**src/rtl/if_pkg.sv**
```systemverilog
// Shared types and default widths for the instruction-fetch stage.
package if_pkg;

    localparam int unsigned PC_LEN_DEF    = 24;
    localparam int unsigned WORD_LEN_DEF  = 16;
    localparam int unsigned BUF_DEPTH_DEF = 2;

    typedef enum logic [1:0] {
        FETCH = 2'd0,
        WAIT  = 2'd1,
        DRAIN = 2'd2
    } fetch_state_t;

    typedef struct packed {
        logic [PC_LEN_DEF-1:0]   pc;
        logic [WORD_LEN_DEF-1:0] inst;
    } fetch_entry_t;

endpackage

```
**src/rtl/fetch_fifo.sv**
```systemverilog
// Small power-of-two FIFO holding fetched {pc, inst} entries; flush empties it in one cycle.
module fetch_fifo #(
    parameter int unsigned DEPTH = 2,
    parameter int unsigned WIDTH = 40
) (
    input  logic                     clk,
    input  logic                     rst,
    input  logic                     push,
    input  logic                     pop,
    input  logic                     flush,
    input  logic [WIDTH-1:0]         wdata,
    output logic [WIDTH-1:0]         rdata,
    output logic [$clog2(DEPTH):0]   count,
    output logic                     empty,
    output logic                     full
);

    localparam int unsigned AW = $clog2(DEPTH);
    localparam logic [AW:0] FULL_CNT = (AW + 1)'(DEPTH);

    logic [WIDTH-1:0] mem_q [DEPTH];
    logic [AW-1:0]    wptr_q, rptr_q;
    logic [AW:0]      count_q;
    logic             do_push, do_pop;

    assign empty   = (count_q == '0);
    assign full    = (count_q == FULL_CNT);
    assign count   = count_q;
    assign rdata   = mem_q[rptr_q];
    assign do_push = push && !full;
    assign do_pop  = pop && !empty;

    always_ff @(posedge clk) begin
        if (rst) begin
            wptr_q  <= '0;
            rptr_q  <= '0;
            count_q <= '0;
            for (int unsigned i = 0; i < DEPTH; i++) begin
                mem_q[i] <= '0;
            end
        end else if (flush) begin
            wptr_q  <= '0;
            rptr_q  <= '0;
            count_q <= '0;
        end else begin
            if (do_push) begin
                mem_q[wptr_q] <= wdata;
                wptr_q        <= wptr_q + 1'b1;
            end
            if (do_pop) begin
                rptr_q <= rptr_q + 1'b1;
            end
            case ({do_push, do_pop})
                2'b10:   count_q <= count_q + 1'b1;
                2'b01:   count_q <= count_q - 1'b1;
                default: ;
            endcase
        end
    end

endmodule

```
**src/rtl/if_stage.sv**
```systemverilog
// Instruction-fetch stage: PC, one-outstanding imem handshake, fetch buffer, branch redirect.
// Optional IF_PERF_CNT_EN adds a saturating bubble_cnt output.
module if_stage
    import if_pkg::*;
#(
    parameter int unsigned PC_LEN    = PC_LEN_DEF,
    parameter int unsigned WORD_LEN  = WORD_LEN_DEF,
    parameter int unsigned BUF_DEPTH = BUF_DEPTH_DEF
) (
    input  logic                clk,
    input  logic                rst,
    input  logic                freeze,
    input  logic                brTaken,
    input  logic [PC_LEN-1:0]   br_target,
    output logic                imem_req,
    output logic [PC_LEN-1:0]   imem_addr,
    input  logic                imem_ready,
    input  logic                imem_valid,
    input  logic [WORD_LEN-1:0] imem_rdata,
    output logic                inst_valid,
    output logic [WORD_LEN-1:0] instruction,
    output logic [PC_LEN-1:0]   pc_out
`ifdef IF_PERF_CNT_EN
    ,
    output logic [15:0]         bubble_cnt
`endif
);

    localparam int unsigned ENTRY_W = PC_LEN + WORD_LEN;
    localparam int unsigned CNT_W   = $clog2(BUF_DEPTH) + 1;

    fetch_state_t        state_q, state_d;
    logic [PC_LEN-1:0]   fetch_pc_q, fetch_pc_d;
    logic [PC_LEN-1:0]   req_pc_q;
    logic [CNT_W-1:0]    buf_count;
    logic                buf_empty, buf_full;
    logic                buf_push_req, buf_push, buf_pop, buf_flush;
    logic [ENTRY_W-1:0]  buf_wdata, buf_rdata;
    logic                outstanding, space, accept, br_take;

    assign inst_valid  = !buf_empty;
    assign instruction = buf_rdata[WORD_LEN-1:0];
    assign pc_out      = buf_rdata[ENTRY_W-1:WORD_LEN];
    assign imem_addr   = fetch_pc_q;

    // A branch only counts when it resolves against a real head instruction.
    assign br_take     = brTaken && inst_valid;
    assign buf_pop     = inst_valid && !freeze;
    assign buf_flush   = br_take;
    assign outstanding = (state_q == WAIT);

    // Reserve a slot for the in-flight word so a response can never hit a full buffer.
    assign space = (int'(buf_count) + int'(outstanding) - int'(buf_pop)) < int'(BUF_DEPTH);

    assign imem_req = ((state_q == FETCH) || ((state_q == WAIT) && imem_valid))
                      && space && !brTaken && !rst;
    assign accept   = imem_req && imem_ready;

    assign buf_push_req = outstanding && imem_valid && !br_take;
    assign buf_push     = buf_push_req && !buf_full;
    assign buf_wdata    = {req_pc_q, imem_rdata};

    fetch_fifo #(
        .DEPTH (BUF_DEPTH),
        .WIDTH (ENTRY_W)
    ) u_fifo (
        .clk   (clk),
        .rst   (rst),
        .push  (buf_push),
        .pop   (buf_pop),
        .flush (buf_flush),
        .wdata (buf_wdata),
        .rdata (buf_rdata),
        .count (buf_count),
        .empty (buf_empty),
        .full  (buf_full)
    );

    always_comb begin
        state_d    = state_q;
        fetch_pc_d = fetch_pc_q;

        if (br_take) begin
            fetch_pc_d = br_target;
        end else if (accept) begin
            fetch_pc_d = fetch_pc_q + 1'b1;
        end

        unique case (state_q)
            FETCH: begin
                if (accept) begin
                    state_d = WAIT;
                end
            end
            WAIT: begin
                if (br_take) begin
                    state_d = imem_valid ? FETCH : DRAIN;
                end else if (imem_valid) begin
                    state_d = accept ? WAIT : FETCH;
                end
            end
            DRAIN: begin
                if (imem_valid) begin
                    state_d = FETCH;
                end
            end
            default: state_d = FETCH;
        endcase
    end

    always_ff @(posedge clk) begin
        if (rst) begin
            state_q    <= FETCH;
            fetch_pc_q <= '0;
            req_pc_q   <= '0;
        end else begin
            state_q    <= state_d;
            fetch_pc_q <= fetch_pc_d;
            if (accept) begin
                req_pc_q <= fetch_pc_q;
            end
        end
    end

`ifdef IF_PERF_CNT_EN
    logic [15:0] bubble_q;

    always_ff @(posedge clk) begin
        if (rst) begin
            bubble_q <= '0;
        end else if (!inst_valid && (bubble_q != 16'hFFFF)) begin
            bubble_q <= bubble_q + 16'd1;
        end
    end

    assign bubble_cnt = bubble_q;
`endif

endmodule
```
**config.mk**
```make
export PLATFORM = ihp-sg13g2
export DESIGN_NAME = if_stage
export DESIGN_NICKNAME = d
export VERILOG_FILES = /design/src/rtl/if_pkg.sv /design/src/rtl/fetch_fifo.sv /design/src/rtl/if_stage.sv
export SDC_FILE = /design/constraint.sdc
export NUM_CORES = 1
export LEC_CHECK = 0
export ABC_AREA = 1
export BUFFER_PORTS_ARGS = -buffer_cell sg13g2_buf_2
export CAP_MARGIN = 20
export CELL_PAD_IN_SITES_DETAIL_PLACEMENT = 2
export CELL_PAD_IN_SITES_GLOBAL_PLACEMENT = 2
export CORE_MARGIN = 18
export CORE_UTILIZATION = 40
export DETAILED_ROUTE_END_ITERATION = 7
export GPL_TIMING_DRIVEN = 0
export PLACE_DENSITY = 0.85
export SLEW_MARGIN = 20
export SYNTH_ARGS = -nofsm -noshare
export SYNTH_HDL_FRONTEND = slang
export SYNTH_HIERARCHICAL = 1
export SYNTH_SLANG_ARGS = --single-unit
```
**constraint.sdc**
```tcl
create_clock -name clk -period 2.8 [get_ports clk]
set_input_delay 0.42 -clock clk [delete_from_list [all_inputs] [get_ports clk]]
set_output_delay 0.42 -clock clk [all_outputs]
set_load 0.02 [all_outputs]
```
**ihp-sg13g2_excerpts/config.mk**
```make
# From ihp-sg13g2/config.mk (excerpt)
# A value set with ?= is a default, which the design's own settings replace.
export DONT_USE_CELLS += \
sg13g2_lgcp_1 \
sg13g2_sighold \
sg13g2_slgcp_1 \
sg13g2_dfrbp_2
export IO_PLACER_V ?= Metal2
export IO_PLACER_H ?= Metal3
export MIN_ROUTING_LAYER    ?= Metal2
export MAX_ROUTING_LAYER    ?= Metal5
```
**ihp-sg13g2_excerpts/tech.lef**
```lef
# From ihp-sg13g2/lef/sg13g2_tech.lef (excerpt)
LAYER Metal1
  TYPE ROUTING ;
  DIRECTION HORIZONTAL ;
  PITCH 0.42 ;
  WIDTH 0.16 ;
END Metal1
LAYER Metal2
  TYPE ROUTING ;
  DIRECTION VERTICAL ;
  PITCH 0.48 ;
  WIDTH 0.20 ;
END Metal2
LAYER Metal3
  TYPE ROUTING ;
  DIRECTION HORIZONTAL ;
  PITCH 0.42 ;
  WIDTH 0.20 ;
END Metal3
LAYER Metal4
  TYPE ROUTING ;
  DIRECTION VERTICAL ;
  PITCH 0.48 ;
  WIDTH 0.20 ;
END Metal4
LAYER Metal5
  TYPE ROUTING ;
  DIRECTION HORIZONTAL ;
  PITCH 0.42 ;
  WIDTH 0.20 ;
END Metal5
# From ihp-sg13g2/lef/sg13g2_stdcell.lef (excerpt)
SITE CoreSite
  CLASS CORE ;
  SIZE 0.48 BY 3.78 ;
END CoreSite
```
**ihp-sg13g2_excerpts/setRC.tcl**
```tcl
# From ihp-sg13g2/setRC.tcl (excerpt)
# kohm/um and pF/um, for estimates until the routed wires are extracted.
set_layer_rc -layer Metal2 -resistance 2.53519E-03 -capacitance 1.69121E-04
set_layer_rc -layer Metal3 -resistance 1.54329E-03 -capacitance 1.82832E-04
set_layer_rc -layer Metal4 -resistance 6.31424E-04 -capacitance 1.66454E-04
set_layer_rc -layer Metal5 -resistance 6.84051E-04 -capacitance 8.57431E-05
set_wire_rc -signal -resistance 2.07259E-03 -capacitance 1.73072E-04
set_wire_rc -clock -resistance 2.48603E-03 -capacitance 1.44812E-04
```
**ihp-sg13g2_excerpts/cells.lib**
```liberty
/* Parts of the Liberty data used for synthesis and timing (excerpt, values as in the source). It
   holds, for a selection of cell families, the type with the most instances after synthesis of run
   1. It also covers part of the worst setup path after synthesis of run 1. Some of that path's arcs
   have their delay table, in full. Further tables are examples, with their first few index points
   only. Everything else is left out. */
/* ihp-sg13g2/lib/sg13g2_stdcell_typ_1p20V_25C.lib */
library (sg13g2_stdcell_typ_1p20V_25C) {
  delay_model : table_lookup;
  capacitive_load_unit (1,pf);
  leakage_power_unit : "1pW";
  time_unit : "1ns";
  voltage_unit : "1V";
  nom_temperature : 25;
  nom_voltage : 1.2;
  operating_conditions (sg13g2_stdcell_typ_1p20V_25C) {
    process : 1;
    temperature : 25;
    voltage : 1.2;
  }
  power_lut_template (POWER_7x7ds1) {
    variable_1 : input_transition_time;
    variable_2 : total_output_net_capacitance;
  }
  lu_table_template (TIMING_DELAY_7x7ds1) {
    variable_1 : input_net_transition;
    variable_2 : total_output_net_capacitance;
  }
  power_lut_template (passive_POWER_7x1ds1) {
    variable_1 : input_transition_time;
  }
  cell (sg13g2_a21oi_1) {
    area : 9.072;
    cell_leakage_power : 114.477;
    pin (Y) {
      direction : "output";
      function : "!((A1*A2)+B1)";
      max_capacitance : 0.3;
    }
    pin (A1) {
      direction : "input";
      capacitance : 0.00301392;
    }
    pin (A2) {
      direction : "input";
      capacitance : 0.00304949;
    }
    pin (B1) {
      direction : "input";
      capacitance : 0.00287829;
    }
  }
  cell (sg13g2_buf_4) {
    area : 14.5152;
    pin (X) {
      direction : "output";
      function : "A";
      max_capacitance : 1.2;
      timing () {
        related_pin : "A";
        timing_sense : positive_unate;
        timing_type : combinational;
        cell_rise (TIMING_DELAY_7x7ds1) {
          index_1 ("0.0186, 0.0966, 0.174, 0.3294, 0.6408, 1.263, 2.5074");
          index_2 ("0.001, 0.0936, 0.156, 0.2592, 0.432, 0.72, 1.2");
          values ( \
            "0.0708627, 0.146472, 0.190494, 0.262318, 0.382614, 0.582578, 0.915767", \
            "0.112562, 0.189354, 0.233147, 0.305124, 0.425221, 0.625319, 0.958699", \
            "0.142069, 0.221334, 0.264958, 0.336668, 0.456993, 0.657009, 0.989728", \
            "0.186016, 0.270647, 0.313167, 0.384914, 0.504516, 0.704125, 1.03711", \
            "0.250398, 0.343617, 0.387176, 0.458528, 0.576566, 0.774763, 1.10751", \
            "0.343592, 0.452729, 0.497676, 0.567669, 0.685707, 0.882699, 1.21466", \
            "0.476174, 0.609273, 0.659483, 0.731131, 0.84833, 1.04444, 1.3752" \
          );
        }
      }
    }
    pin (A) {
      direction : "input";
      capacitance : 0.00370215;
    }
  }
  cell (sg13g2_dfrbpq_1) {
    area : 48.9888;
    cell_leakage_power : 510.516;
    pin (Q) {
      direction : "output";
      function : "IQ";
      max_capacitance : 0.3;
    }
    pin (CLK) {
      direction : "input";
      capacitance : 0.00276968;
      internal_power () {
        rise_power (passive_POWER_7x1ds1) {
          index_1 ("0.0186, 0.0966, 0.174");
          values ( \
            "0.0110468, 0.0106605, 0.0106869" \
          );
        }
      }
    }
    pin (D) {
      direction : "input";
      capacitance : 0.00141962;
    }
    pin (RESET_B) {
      direction : "input";
      capacitance : 0.00508666;
    }
    ff (IQ,IQN) {
      clear : "RESET_B'";
      clocked_on : "CLK";
      next_state : "D";
    }
  }
  cell (sg13g2_inv_1) {
    area : 5.4432;
    pin (Y) {
      direction : "output";
      function : "!(A)";
      max_capacitance : 0.3;
      timing () {
        related_pin : "A";
        timing_sense : negative_unate;
        timing_type : combinational;
        cell_rise (TIMING_DELAY_7x7ds1) {
          index_1 ("0.0186, 0.0966, 0.174, 0.3294, 0.6408, 1.263, 2.5074");
          index_2 ("0.001, 0.0234, 0.039, 0.0648, 0.108, 0.18, 0.3");
          values ( \
            "0.0205647, 0.0848969, 0.128137, 0.199515, 0.318905, 0.518173, 0.849492", \
            "0.0398334, 0.127379, 0.172342, 0.243951, 0.363448, 0.563548, 0.894211", \
            "0.0494593, 0.16103, 0.211237, 0.285953, 0.405855, 0.604919, 0.93662", \
            "0.06145, 0.213087, 0.276414, 0.363301, 0.491278, 0.693125, 1.02497", \
            "0.0755205, 0.288689, 0.374069, 0.487653, 0.64212, 0.86334, 1.20383", \
            "0.0904964, 0.386189, 0.508826, 0.663145, 0.869187, 1.1435, 1.52963", \
            "0.103076, 0.507299, 0.680755, 0.904929, 1.19043, 1.56201, 2.05537" \
          );
        }
      }
    }
    pin (A) {
      direction : "input";
      capacitance : 0.00286745;
    }
  }
  cell (sg13g2_nand2_1) {
    area : 7.2576;
    cell_leakage_power : 81.2456;
    pin (Y) {
      direction : "output";
      function : "!(A*B)";
      max_capacitance : 0.3;
      internal_power () {
        related_pin : "B";
        rise_power (POWER_7x7ds1) {
          index_1 ("0.0186, 0.0966");
          index_2 ("0.001, 0.0234");
          values ( \
            "0.00191815, 0.00206323", \
            "0.00176814, 0.00192937" \
          );
        }
      }
    }
    pin (A) {
      direction : "input";
      capacitance : 0.00288593;
    }
    pin (B) {
      direction : "input";
      capacitance : 0.00297812;
    }
  }
  cell (sg13g2_o21ai_1) {
    area : 9.072;
    pin (Y) {
      direction : "output";
      function : "!((A1+A2)*B1)";
      max_capacitance : 0.3;
      timing () {
        related_pin : "A2";
        timing_sense : negative_unate;
        timing_type : combinational;
        cell_fall (TIMING_DELAY_7x7ds1) {
          index_1 ("0.0186, 0.0966, 0.174, 0.3294, 0.6408, 1.263, 2.5074");
          index_2 ("0.001, 0.0234, 0.039, 0.0648, 0.108, 0.18, 0.3");
          values ( \
            "0.0393224, 0.133673, 0.19786, 0.304057, 0.481726, 0.777599, 1.27088", \
            "0.0625656, 0.168741, 0.233757, 0.340186, 0.518086, 0.81456, 1.30742", \
            "0.0752713, 0.197652, 0.26575, 0.373535, 0.551716, 0.848064, 1.34173", \
            "0.0903018, 0.244209, 0.320506, 0.435625, 0.617644, 0.914489, 1.40805", \
            "0.105905, 0.314431, 0.408094, 0.540585, 0.739224, 1.04678, 1.54334", \
            "0.119384, 0.412472, 0.536391, 0.703169, 0.938571, 1.28172, 1.80436", \
            "0.127418, 0.532428, 0.707497, 0.935265, 1.23622, 1.65535, 2.25106" \
          );
        }
      }
    }
    pin (A1) {
      direction : "input";
      capacitance : 0.00337155;
    }
    pin (A2) {
      direction : "input";
      capacitance : 0.0033406;
    }
    pin (B1) {
      direction : "input";
      capacitance : 0.00320963;
    }
  }
}
```
# ---- Word level (Yosys, flattened, before mapping)
# Memory sizes are Yosys's and may differ from the RTL's. A register that Yosys moved wholly into a read port is not among the register bits.
# Index checks and enable logic that the tools add are counted.
dict set report word_totals {
  reg_bits 54
  ramBits 80
  input_bits 46
  output_inout_bits 66
  wordCells 69
  n_memories 1
}
# name words word_bits read_ports rd_clocked_by_memory_dff wr line_no
set memory_table {}
lappend memory_table {u_fifo.mem_q 2 40 1 1 2 fetch_fifo.sv:21} ;# logic [WIDTH-1:0] mem_q [DEPTH];
dict set report classes {
  add_sub_neg 7
  order_cmp 1
  eq_ne 8
  mux 21
  n_reduce_logical 25
}
# cell count
set op_table {}
lappend op_table {{24-bit 2-to-1 mux} 2}
lappend op_table {{40-bit 2-to-1 mux} 1}
lappend op_table {{40-bit OR reduction} 1}
lappend op_table {{24-bit by 1-bit adder with 24-bit output (second input constant)} 1}
lappend op_table {{1-bit logical AND} 11}
lappend op_table {{1-bit 2-to-1 mux} 11}
lappend op_table {{2-bit 2-to-1 mux} 5}
lappend op_table {{2-bit equality test (second input constant)} 3}
lappend op_table {{1-bit zero test} 6}
lappend op_table {{2-bit case mux with 3 select lines} 1}
lappend op_table {{2-bit by 1-bit equality test with 1-bit output (second input constant)} 2}
lappend op_table {{2-bit zero test} 2}
lappend op_table {{4-bit by 3-bit less-than comparator with 1-bit output (second input constant)} 1}
lappend op_table {{2-bit inequality test (second input constant)} 2}
lappend op_table {{2-bit case mux with 2 select lines} 1}
lappend op_table {{2-bit nonzero test} 2}
lappend op_table {{3-bit by 1-bit subtractor with 4-bit output} 1}
lappend op_table {{2-bit by 1-bit adder with 3-bit output} 1}
lappend op_table {{3-bit by 2-bit inequality test with 1-bit output (second input constant)} 1}
lappend op_table {{3-bit AND reduction} 1}
lappend op_table {{1-bit adder (second input constant)} 2}
lappend op_table {{2-bit by 1-bit adder with 2-bit output (second input constant)} 1}
lappend op_table {{2-bit OR reduction} 1}
lappend op_table {{2-bit by 1-bit subtractor with 2-bit output (second input constant)} 1}
lappend op_table {{1-bit logical OR} 1}

# ---- Depth between registers and ports, before layout
# Gate-level depths: netlist of run 1.
dict set report depth {
  depth_word 13
  mapped_depth 12
}

# ---- By module
# Netlist of run 1, hierarchy kept.
# mod instances cells_per_inst area_each_um2
set modules_own_cells {}
lappend modules_own_cells {fetch_fifo 1 433 7386.4}
lappend modules_own_cells {if_stage 1 297 4581.1}

# ---- Worst setup path after synthesis of run 1
# No wires, ideal clock.
dict set report synth_timing {
  path_kind {input to register}
  from {in freeze}
  to {reg req_pc_q[11]}
  setup_ps 124
  t_arrival_ps 1703
  required_time_ps 2676
  path_slack_ps 973
  cell_stages 9
  path_cell_list {nor2_1 -> o21ai_1 -> a221oi_1 -> nand2_2 -> inv_1 -> buf_4 -> buf_1 -> o21ai_1 -> a21oi_1}
}
dict set report synth_between {
  elab_chain_len 8
}
# element line_no
set synth_rtl {}
lappend synth_rtl {{start, declared} if_stage.sv:12} ;# input logic freeze,
lappend synth_rtl {{1-bit zero test} if_stage.sv:48} ;# assign buf_pop = inst_valid && !freeze;
lappend synth_rtl {{1-bit logical AND} if_stage.sv:48}
lappend synth_rtl {{3-bit by 1-bit subtractor with 4-bit output} if_stage.sv:53} ;# assign space = (int'(buf_count) + int'(outstanding) - int'(buf_pop)) < int'(BUF_DEPTH);
lappend synth_rtl {{4-bit by 3-bit less-than comparator with 1-bit output} if_stage.sv:53}
lappend synth_rtl {{1-bit logical AND (3 in series)} if_stage.sv:56} ;# && space && !brTaken && !rst;
lappend synth_rtl {{named net imem_req} if_stage.sv:15} ;# output logic imem_req,
lappend synth_rtl {{1-bit logical AND} if_stage.sv:57} ;# assign accept = imem_req && imem_ready;
lappend synth_rtl {{end signal, assigned} if_stage.sv:120} ;# req_pc_q <= fetch_pc_q;
lappend synth_rtl {{end, declared} if_stage.sv:34} ;# logic [PC_LEN-1:0] req_pc_q;
# The timed path passes the listed nets, and every way through them passes these cells.
# A chain may end at the register's enable or synchronous reset.

# ---- Worst setup path in the final report of run 1
dict set report layout_timing {
  from {reg u_fifo.count_q[1] (netlist: u_fifo/count[1])}
  to {reg req_pc_q[23]}
}
dict set report layout_between {
  elab_chain_len 9
  elab_cells_between_ends 10
}
# element line_no
set layout_rtl {}
lappend layout_rtl {{start, declared} fetch_fifo.sv:23} ;# logic [AW:0] count_q;
lappend layout_rtl {{start signal, assigned} fetch_fifo.sv:54} ;# 2'b10: count_q <= count_q + 1'b1;
lappend layout_rtl {{start signal, assigned} fetch_fifo.sv:55} ;# 2'b01: count_q <= count_q - 1'b1;
lappend layout_rtl {{2-bit zero test} fetch_fifo.sv:26} ;# assign empty = (count_q == '0);
lappend layout_rtl {{named net buf_empty} if_stage.sv:36} ;# logic buf_empty, buf_full;
lappend layout_rtl {{1-bit zero test} if_stage.sv:41} ;# assign inst_valid = !buf_empty;
lappend layout_rtl {{1-bit logical AND} if_stage.sv:48}
lappend layout_rtl {{named net buf_pop} if_stage.sv:37} ;# logic buf_push_req, buf_push, buf_pop, buf_flush;
lappend layout_rtl {{3-bit by 1-bit subtractor with 4-bit output} if_stage.sv:53}
lappend layout_rtl {{4-bit by 3-bit less-than comparator with 1-bit output} if_stage.sv:53}
lappend layout_rtl {{1-bit logical AND (3 in series)} if_stage.sv:56}
lappend layout_rtl {{1-bit logical AND} if_stage.sv:57}
# The timed path passes the listed nets, and every way through them passes these cells.

# ---- The excerpt's cells in the synthesized netlist of run 1
# cell_type count area_um2
set synth_cell_usage {}
lappend synth_cell_usage {nand2_1 197 1429.7}
lappend synth_cell_usage {dfrbpq_1 135 6613.5}
lappend synth_cell_usage {a21oi_1 54 489.9}
lappend synth_cell_usage {inv_1 49 266.7}
lappend synth_cell_usage {o21ai_1 40 362.9}
lappend synth_cell_usage {buf_4 1 14.5}
lappend synth_cell_usage {{types not in the excerpt (24)} 254 2790.2}
lappend synth_cell_usage {total 730 11967.5}

# ---- Worst setup path after synthesis of run 1, arc by arc
# No wires, ideal clock.
dict set report synth_launch {
  path_kind {input to register}
  port_arrival_ns 0.4200
}
# cell_type arc edges input_transition_ns load_pF arc_delay_ns out_arrival_ns
set synth_path_arcs {}
lappend synth_path_arcs {nor2_1 {A to Y} {fall to rise} 0.0000 0.0157 0.1209 0.5409}
lappend synth_path_arcs {o21ai_1 {A1 to Y} {rise to fall} 0.1489 0.0029 0.0942 0.6351}
lappend synth_path_arcs {a221oi_1 {B1 to Y} {fall to rise} 0.0521 0.0257 0.3292 0.9643}
lappend synth_path_arcs {nand2_2 {A to Y} {rise to fall} 0.3838 0.0254 0.1851 1.1494}
lappend synth_path_arcs {inv_1 {A to Y} {fall to rise} 0.1453 0.0162 0.1155 1.2648}
lappend synth_path_arcs {buf_4 {A to X} {rise to rise} 0.0942 0.0340 0.1387 1.4036}
lappend synth_path_arcs {buf_1 {A to X} {rise to rise} 0.0529 0.0343 0.1606 1.5641}
lappend synth_path_arcs {o21ai_1 {A2 to Y} {rise to fall} 0.1476 0.0028 0.0804 1.6445}
lappend synth_path_arcs {a21oi_1 {B1 to Y} {fall to rise} 0.0509 0.0014 0.0580 1.7025}
dict set report synth_path_end {
  t_arrival_ns 1.7025
  required_time_ns 2.6758
  path_slack_ns 0.9733
}

==> results.cfg, run 1 <==
[outcome]
status = finished, violations left
violations = fanout limit

[pwr]
powerDensity_nw_per_um2 = 332
vdd.ir_drop.worst_mv = 9.32
leakage_component_of_the_power_nw = 908

[die]
die-area_sq_um = 43700
initial_utilization = 0.408
io_pins = 112
core_area_sq_um = 29300
tapcell.inserted = 0
die_y_extent_microns = 209
chipWidth_microns = 209
fp-row-count = 45

[sta]
hold_slack_ns = 0.229
final_critical_path_setup_slack_ns = 0.390
finalMaxSlewViolations = 0
fin_crit_ns = 2.41
max_freq_ghz = 0.415
finalHoldViolCount = 0
timing.slew.headroom = 0.883
max_fanout_violation_count = 1
max_slew.worst_pin.slew_ns = 0.293
setup-tns-final_ns = 0
setup_viol = 0
period_share = 0.861
rsz0062_at_grt = no
fin_worst_skew_ns = 0.00925

[worst_setup_path]
max_stage_delay_ns = 0.24
crit_arrival_ns = 2.64
crit_path_top_delay_cell = dfrbpq_1
kind_of_critical_path = reg2reg
cell_by_cell_listing_of_the_critical_path = nor2_1 > nor2_1 > o21ai_1 > a221oi_1 > nand2_2 > buf_1 > inv_1 > buf_4 > buf_1 > buf_1 > buf_1 > o21ai_1 > a21oi_1
critical_path.most_common_cell = buf_1
setup_crit_start_kind = flop
critical_path_required_ns = 3.03
worst_r2r_startpoint = u_fifo/count[1]
worstPathBufferInverterCount = 6
timing.critical_path.from = u_fifo/count[1]
cp_max_fanout = 8
crit_family = buffers and inverters
kind_of_capture_point_of_the_worst_setup_path = flop

[yosys]
post_synth_xor_area_fraction = 0.00728
netlist-cell-type-count = 30
synth-compound-area-share = 0.0846
synth.top_cell.area_share = 0.553
synth.cells.most_frequent = nand2_1 (197), dfrbpq_1 (135), nand3_1 (99)
synth_comb_area_leader = simple AND/OR/NAND/NOR gates
postSynthRegisterBits = 135
synth-seq-area-share = 0.553
synth.yosys.warnings = 4
syn_area_sq_um = 12000
simple_gate_area_share_of_the_yosys_netlist = 0.232
mean_syn_cell_area_sq_um = 16.4
yosysMostFrequentCell = nand2_1
yosys-mux-area-fraction = 0.0606
synth.top_cells.by_area = dfrbpq_1 (55%), nand2_1 (12%), nand3_1 (7.5%)
syn-instance-count = 730
synthFlopType = dfrbpq_1
synth_top_area_cell = dfrbpq_1

[global_routing]
grt-ovfl-total = 0
vias_in_the_first_global_route = 6715
grt_max_degree = 17
wire_length_of_the_first_global_routing_pass_mm = 49.4
grt_util_all_layers = 0.0987
grt_antenna_before_repair = 0

[route]
detail_route.iter0.violations = 281
detail-route-antenna-nets = 0
finalWirelength_mm = 31.8
route.detailed.wl_per_inst_microns = 29.5
via_per_inst = 5.57
dr_total_vias = 5995
remaining_drc_errors = 0
dr.pass1.iters = 4

[layout]
register_area_sq_um = 6610
num_antenna_cells = 0
filler_cell_count = 1878
nNetsFinal = 1117
area_growth_pct = 32.2
drive_above_1_share = 0.178
stdcell_count = 1076
design_area_sq_um = 15800
multi_input_area_sq_um = 4620

[placement]
placed_cells = 1020
place_area_sq_um = 14300
portBuffers = 111
detailed_place_hpwl_mm = 23.7
place_congestion = 0.528
pre_cts_slack_ns = 0.274

[min_path]
min-delay-start = br_target[11]
holdCritPathClass = in2reg

[cts]
worst_skew_pair.late_latency_ns = 0.37
post_cts.resized_instances = 0
numClockSinks = 135
cts.clk_slew.worst_paths_ns = 0.03
tritoncts.num_buffers = 49
clock_tree_from_tritoncts = built
postCtsSetupRepairBufs = 0
cts-root-buf = buf_8
ctsHtreeMaxLevel = 5
cts-hold-fix-buffers = 0
clock_path_buffers = 3

[job]
drv.max_cap_violation_count = 0
tightest hold or removal path, stage by stage:
cell and delay [ns]:
buf_2 0.06, nand2_1 0.04, a21oi_1 0.05
stage by stage:
step                      power [mW]   util
after floorplan                 2.77      -
after global placement          2.83  0.476
after detailed placement        2.85  0.487
after CTS                       5.27  0.540
after global routing            5.40  0.540
final                           5.26  0.540
kinds of logic after synthesis:
family / count (synthesis)
buffers and inverters: 97
and+or+nand+nor: 343
xor gates and xnor gates: 6
muxes: 40
other: 2
AOI/OAI and AO/OA: 107
DFF: 135
area by class of cell:
class                      instances  share of cell area
clock buffer                      49              0.0950
sequential                       135               0.418
multi-input combinational        496               0.292
timing repair buffer             157              0.0847
inverter                          52              0.0187
buffer                            45              0.0276
clock inverter                     7             0.00241
tie                              135              0.0619
cell usage in the layout, fill, tap and decap left out, types with 2 or more instances in the layout:
| cell type | count |
|---|---|
| a21oi_1 | 54 |
| nor2_1 | 15 |
| nand2_2 | 4 |
| buf_2 | 123 |
| inv_4 | 2 |
| nor3_2 | 4 |
| mux2_1 | 40 |
| nor3_1 | 9 |
| nand2b_1 | 6 |
| xnor2_1 | 4 |
| dfrbpq_1 | 135 |
| buf_1 | 73 |
| o21ai_1 | 40 |
| buf_8 | 38 |
| inv_1 | 56 |
| tiehi | 135 |
| nand4_1 | 3 |
| nand3_1 | 99 |
| a221oi_1 | 4 |
| a22oi_1 | 8 |
| nand2_1 | 197 |
| xor2_1 | 2 |
| buf_16 | 16 |
final timing paths:
path,end,slack [ns],cells after the start
max,req_pc_q[23],0.39,13
min,imem_addr[11],0.23,3
max reg2reg,req_pc_q[23],0.39,13
min reg2reg,flop,0.29,1
flip-flops by register name (all words and copies together), names as in the netlist, named ones only:
name	cells
u_fifo/mem_q	80
imem_addr	24
req_pc_q	24
state_q	2
u_fifo/count	2
u_fifo/rptr_q	1
u_fifo/wptr_q	1
layer usage:
layer   global-route usage  up-vias  routed length [microns]
Metal3               0.150       91                    13600
Metal5                   0        -                        0
Metal4             0.00472        0                      984
Metal1                   -     3111                        -
Metal2               0.252     2793                    17200
power by group:
part / internal (mW) / switching [mW] / total, mW
combinational: 0.0519 / 0.110 / 0.162
clock: 1.70 / 0.726 / 2.43
sequential: 2.65 / 0.0174 / 2.67
total: 4.40 / 0.853 / 5.26
(Power assumes the default switching activity.)
==> inputs of run 2 (changes only) <==
--- a/config.mk
+++ b/config.mk
@@ -11,10 +11,11 @@
 export CELL_PAD_IN_SITES_DETAIL_PLACEMENT = 2
 export CELL_PAD_IN_SITES_GLOBAL_PLACEMENT = 2
 export CORE_MARGIN = 18
-export CORE_UTILIZATION = 40
+export CORE_UTILIZATION = 41
+export CTS_BUF_LIST = sg13g2_buf_4 sg13g2_buf_8
 export DETAILED_ROUTE_END_ITERATION = 7
-export GPL_TIMING_DRIVEN = 0
-export PLACE_DENSITY = 0.85
+export GPL_TIMING_DRIVEN = 1
+export PLACE_DENSITY = 0.87
 export SLEW_MARGIN = 20
 export SYNTH_ARGS = -nofsm -noshare
 export SYNTH_HDL_FRONTEND = slang
==> run 2 against run 1 <==
Against the previous run: critical path type unchanged; largest cell class unchanged; combinational power down 8%; sequential share of layout area up 1.8 points; the run still ends with fanout limit unresolved; flip-flop and latch count unchanged.
==> results.cfg, run 2 (synthesis results as in run 1) <==
[sta]
fin_crit_ns = 2.13
max_freq_ghz = 0.470
max_slew.worst_pin.slew_ns = 0.325
finalMaxSlewViolations = 0
setup_viol = 0
max_fanout_violation_count = 1
rsz0062_at_grt = no
timing.slew.headroom = 0.871
fin_worst_skew_ns = 0.00861
period_share = 0.759
setup-tns-final_ns = 0
hold_slack_ns = 0.293
finalHoldViolCount = 0

[die]
io_pins = 112
initial_utilization = 0.422
fp-row-count = 44
die_y_extent_microns = 207
tapcell.inserted = 0
die-area_sq_um = 42800
chipWidth_microns = 207
core_area_sq_um = 28300

[worst_setup_path]
crit_path_top_delay_cell = nor4_1
kind_of_critical_path = reg2reg
worst_r2r_startpoint = u_fifo/count[1]
critical_path_required_ns = 2.98
cp_max_fanout = 8
kind_of_capture_point_of_the_worst_setup_path = flop
r2r.worst_path.cells = 12
reg2reg_slack_ns = 0.67
max_stage_delay_ns = 0.30
setup_crit_start_kind = flop
critical_path.most_common_cell = buf_1
cell_by_cell_listing_of_the_critical_path = nor2_1 > nor2_1 > nor4_1 > inv_1 > a21oi_2 > nand2_2 > inv_2 > buf_1 > buf_1 > buf_1 > nand2_1 > nand2_1
crit_arrival_ns = 2.30
critical_path.reg2reg.endpoint = u_fifo/mem_q[1][7]

[layout]
num_antenna_cells = 0
design_area_sq_um = 15200
drive_above_1_share = 0.166
nNetsFinal = 1090
final_cell_mix = nand2_1 (197), dfrbpq_1 (135), tiehi (135)
registers.top_by_ff_count = u_fifo/mem_q
largest_register_ff_count = 80
register_area_sq_um = 6610
multi_input_area_sq_um = 4610
most_common_cell_after_layout_fill_and_taps_aside = nand2_1
filler_cell_count = 1790
area_growth_pct = 26.7
finish.utilization = 0.535

[cts]
worst_skew_pair.late_latency_ns = 0.31
postCtsSetupRepairBufs = 0
cts-root-buf = buf_8
cts.clk_slew.worst_paths_ns = 0.02
ctsHtreeMaxLevel = 5
clock_path_buffers = 3
tritoncts.num_buffers = 49
cts-hold-fix-buffers = 0
post_cts.resized_instances = 0
numClockSinks = 135
clock_tree_from_tritoncts = built

[pwr]
power.share.combinational = 0.031
clkPwrFrac = 0.407
power.switching_mw = 0.772
powerDensity_nw_per_um2 = 314
power.internal_mw = 3.98
leakage_component_of_the_power_nw = 881
vdd.ir_drop.worst_mv = 6.71
power.share.sequential = 0.561
swShare = 0.162

[route]
detail-route-antenna-nets = 0
via_per_inst = 5.60
dr_total_vias = 5873
detail_route.iter0.violations = 308
finalWirelength_mm = 30.1
remaining_drc_errors = 0
route.detailed.wl_per_inst_microns = 28.7
dr.pass1.iters = 6

[placement]
place_congestion = 0.535
place_area_sq_um = 14000
detailed_place_hpwl_mm = 22.2
portBuffers = 111

[min_path]
holdCritPathClass = reg2reg
timing.hold.worst_path_depth = 2
min-delay-start = u_fifo/mem_q[1][33]
min_delay_worst_endpoint = u_fifo/mem_q[1][33]

[global_routing]
vias_in_the_first_global_route = 6554
grt-ovfl-total = 0
grt_util_all_layers = 0.0958
grt_max_degree = 17
grt_antenna_before_repair = 0
wire_length_of_the_first_global_routing_pass_mm = 47.0

[job]
drv.max_cap_violation_count = 0

[outcome]
violations = fanout limit
status = finished, violations left
## run 2: cell types whose count changed in the layout (fill, tap and decap cells not counted)
cell / change
nor4_2: -1
buf_4: -1
buf_2: -11
nor4_1: +1
buf_1: -10
buf_16: -16
buf_8: +11
## run 2: how the worst max path moves through the flow
stage	from	endpoint	slack, ns	cells after the start
after floorplan	freeze	req_pc_q[11]	0.97	9
after global placement	brTaken	u_fifo/mem_q[1][28]	0.78	13
after detailed placement	brTaken	u_fifo/mem_q[1][29]	0.64	13
after CTS	u_fifo/count[1]	u_fifo/mem_q[1][7]	0.66	12
after global routing	u_fifo/count[1]	u_fifo/mem_q[1][7]	0.40	12
final	u_fifo/count[1]	u_fifo/mem_q[1][7]	0.67	12
## run 2: metal layers
metal	wire length (microns)	part of all wire	global-route usage	vias to the layer above
Metal1	-	-	-	3042
Metal2	17200	0.57	0.252	2788
Metal5	0	0	0	-
Metal3	12600	0.42	0.142	43
Metal4	246	0.0082	0.000937	0
## run 2: power by group through the flow
| stage | registers [mW] | clock network [mW] | logic [mW] |
|---|---|---|---|
| after CTS | 2.67 | 1.96 | 0.144 |
| after global placement | 2.69 | 0 | 0.135 |
| after floorplan | 2.69 | 0 | 0.0810 |
| after global routing | 2.67 | 2.07 | 0.167 |
| after detailed placement | 2.69 | 0 | 0.142 |
| final | 2.67 | 1.94 | 0.149 |
## run 2: critical path: cells and delay by family (launching register included)
kind,cells,cell delay (ns)
buffers and inverters,5,0.71
AND/OR/NAND/NOR,6,0.92
flip-flops,1,0.22
AO/OA/AOI/OAI,1,0.14
## run 2: through the flow
| step | power [mW] | std cells | setup slack, ns |
|---|---|---|---|
| after global routing | 4.90 | 1049 | 0.397 |
| after global placement | 2.82 | 993 | 0.776 |
| after detailed placement | 2.83 | 993 | 0.636 |
| after CTS | 4.77 | 1049 | 0.655 |
| after floorplan | 2.77 | 863 | 0.973 |
| final | 4.76 | 1049 | 0.674 |
## run 2: final cells by class
class | instances | area share
tie | 135 | 0.0646
timing repair buffer | 175 | 0.0972
inverter | 52 | 0.0195
clock inverter | 7 | 0.00251
multi-input combinational | 496 | 0.304
sequential | 135 | 0.436
clock buffer | 49 | 0.0762
==> inputs of run 3 (changes only) <==
--- a/config.mk
+++ b/config.mk
@@ -11,11 +11,11 @@
 export CELL_PAD_IN_SITES_DETAIL_PLACEMENT = 2
 export CELL_PAD_IN_SITES_GLOBAL_PLACEMENT = 2
 export CORE_MARGIN = 18
-export CORE_UTILIZATION = 41
+export CORE_UTILIZATION = 35
 export CTS_BUF_LIST = sg13g2_buf_4 sg13g2_buf_8
 export DETAILED_ROUTE_END_ITERATION = 7
 export GPL_TIMING_DRIVEN = 1
-export PLACE_DENSITY = 0.87
+export PLACE_DENSITY = 0.79
 export SLEW_MARGIN = 20
 export SYNTH_ARGS = -nofsm -noshare
 export SYNTH_HDL_FRONTEND = slang
==> constraint.sdc (replaced) <==
create_clock -name clk -period 1.8 [get_ports clk]
set_input_delay 0.27 -clock clk [delete_from_list [all_inputs] [get_ports clk]]
set_output_delay 0.27 -clock clk [all_outputs]
set_load 0.02 [all_outputs]
==> run 3 against run 2 <==
Against the previous run: the run ends with fanout limit, setup timing unresolved; cell area rose by 2.6%; final cell count is 3.2% higher; routed wire length is 6.6% lower; sequential power rose by 55%; clock skew grew 0.00060 ns; die area is 14% higher.
==> results.cfg, run 3 (synthesis results as in run 1) <==
[worst_setup_path]
critical_path_required_ns = 1.98
kind_of_capture_point_of_the_worst_setup_path = flop
cp_max_fanout = 4
crit_arrival_ns = 1.99
kind_of_critical_path = reg2reg
setup_crit_start_kind = flop

[global_routing]
grt_antenna_before_repair = 0
vias_in_the_first_global_route = 6417
grt_util_all_layers = 0.0773
grt_max_degree = 17
wire_length_of_the_first_global_routing_pass_mm = 43.3
grt-ovfl-total = 0

[outcome]
violations = fanout limit, setup timing
status = finished, violations left

[layout]
area_growth_pct = 29.9
register_area_sq_um = 6620
final_cell_mix = nand2_1 (194), tiehi (135), dfrbpq_1 (131)
multi_input_area_sq_um = 4620
num_antenna_cells = 0
design_area_sq_um = 15600
largest_register_ff_count = 80
filler_cell_count = 2238
most_common_cell_after_layout_fill_and_taps_aside = nand2_1
drive_above_1_share = 0.187
registers.top_by_ff_count = u_fifo/mem_q
nNetsFinal = 1124

[route]
metal3RoutedLength_mm = 12.7
finalWirelength_mm = 28.1
detail_route.iter0.violations = 189
detail_route.wirelength.metal2_mm = 15.3
route.detailed.wl_per_inst_microns = 26.0
remaining_drc_errors = 0
dr_total_vias = 5699
detail-route-antenna-nets = 0
metal4_wirelength_microns = 64
via_per_inst = 5.26
dr.pass1.iters = 4

[cts]
clock_tree_from_tritoncts = built
clock_path_buffers = 3
ctsHtreeMaxLevel = 5
cts.clk_slew.worst_paths_ns = 0.03
cts-hold-fix-buffers = 0
worst_skew_pair.late_latency_ns = 0.31
tritoncts.num_buffers = 49
cts-root-buf = buf_8
numClockSinks = 135

[placement]
detailed_place_hpwl_mm = 21.1
place_congestion = 0.533
place_area_sq_um = 14200
portBuffers = 111

[sta]
max_freq_ghz = 0.554
max_fanout_violation_count = 1
fin_crit_ns = 1.80
period_share = 1.00
rsz0062_at_grt = yes
setup_viol = 1
finalHoldViolCount = 0
final_critical_path_setup_slack_ns = -0.00475
timing.slew.headroom = 0.903
fin_worst_skew_ns = 0.00920
max_slew.worst_pin.slew_ns = 0.242
finalMaxSlewViolations = 0

[die]
io_pins = 112
die_y_extent_microns = 221
fp-row-count = 48
die-area_sq_um = 48800
core_area_sq_um = 33400
chipWidth_microns = 221
tapcell.inserted = 0
initial_utilization = 0.358

[pwr]
power.share.sequential = 0.560
power.total_mw = 7.41
vdd.ir_drop.worst_mv = 11.0
power.share.combinational = 0.032
power.internal_mw = 6.21
swShare = 0.162
powerDensity_nw_per_um2 = 476
power.switching_mw = 1.20
clkPwrFrac = 0.408
leakage_component_of_the_power_nw = 1160

[min_path]
holdCritPathClass = in2reg

[job]
drv.max_cap_violation_count = 0
-- run 3: changes by cell type in the layout (fill, tap and decap cells not counted), moves of 3 or more --
cell	change
buf_1	+17
buf_2	+7
buf_4	+7
buf_8	+3
dfrbpq_1	-4
dfrbpq_2	+4
nand2_1	-3
nand2_2	+3
-- run 3: metrics by stage --
step	cells	hold slack (ns)	utilization	worst slack (ns)	TNS, ns
after global placement	1009	0.278	0.424	0.103	0
after CTS	1065	0.119	0.460	0.0481	0
after floorplan	863	0.263	-	0.0854	0
final	1083	0.140	0.465	-0.00475	-0.00475
after global routing	1083	0.111	0.465	-0.148	-0.592
after detailed placement	1009	0.284	0.424	0.0658	0
-- run 3: critical path, stage by stage (launching register included) --
cell and delay [ns]:
dfrbpq_2 0.20, nand2_2 0.07, nor3_2 0.09, nand4_1 0.18, nor3_2 0.15, nand3_1 0.16, nor3_2 0.14, nand3_1 0.16
nor3_2 0.21, buf_1 0.11, nand3_1 0.07, nand3_1 0.06, a21oi_1 0.07
-- run 3: area by class of cell --
class,count,area share
flip-flops and latches,135,0.426
repair buffers,209,0.118
clock buffers,49,0.0743
tie cells,135,0.0630
clock inverters,7,0.00245
inverters,52,0.0193
multi-input cells,496,0.297
-- run 3: layer usage --
metal / vias to the layer above / track usage / share of wire
Metal5: - / 0 / 0
Metal4: 0 / 0 / 0.0023
Metal3: 24 / 0.126 / 0.45
Metal2: 2566 / 0.190 / 0.54
Metal1: 3109 / - / -
-- run 3: worst paths after layout --
kind / startpoint / to / slack [ns] / depth (start not counted)
worst min register to register: u_fifo/rptr_q / flop / 0.29 / 1
worst max register to register: imem_addr[1] / imem_addr[23] / -0.005 / 12
worst max-delay path: imem_addr[1] / imem_addr[23] / -0.005 / 12
worst min-delay path: imem_rdata[2] / u_fifo/mem_q[1][2] / 0.14 / 3
-- run 3: power groups by stage --
stage / Clock, mW / Sequential, mW / Combinational, mW
after floorplan: 0 / 4.18 / 0.126
after global placement: 0 / 4.18 / 0.225
after detailed placement: 0 / 4.18 / 0.228
after CTS: 3.07 / 4.15 / 0.230
after global routing: 3.23 / 4.15 / 0.268
final: 3.02 / 4.15 / 0.237
-- run 3: what timing repair did --
item	in CTS	in global routing
gates resized for setup	0	13
endpoints found under the hold margin	0	0
setup endpoints to repair	0	39
setup buffers	0	18
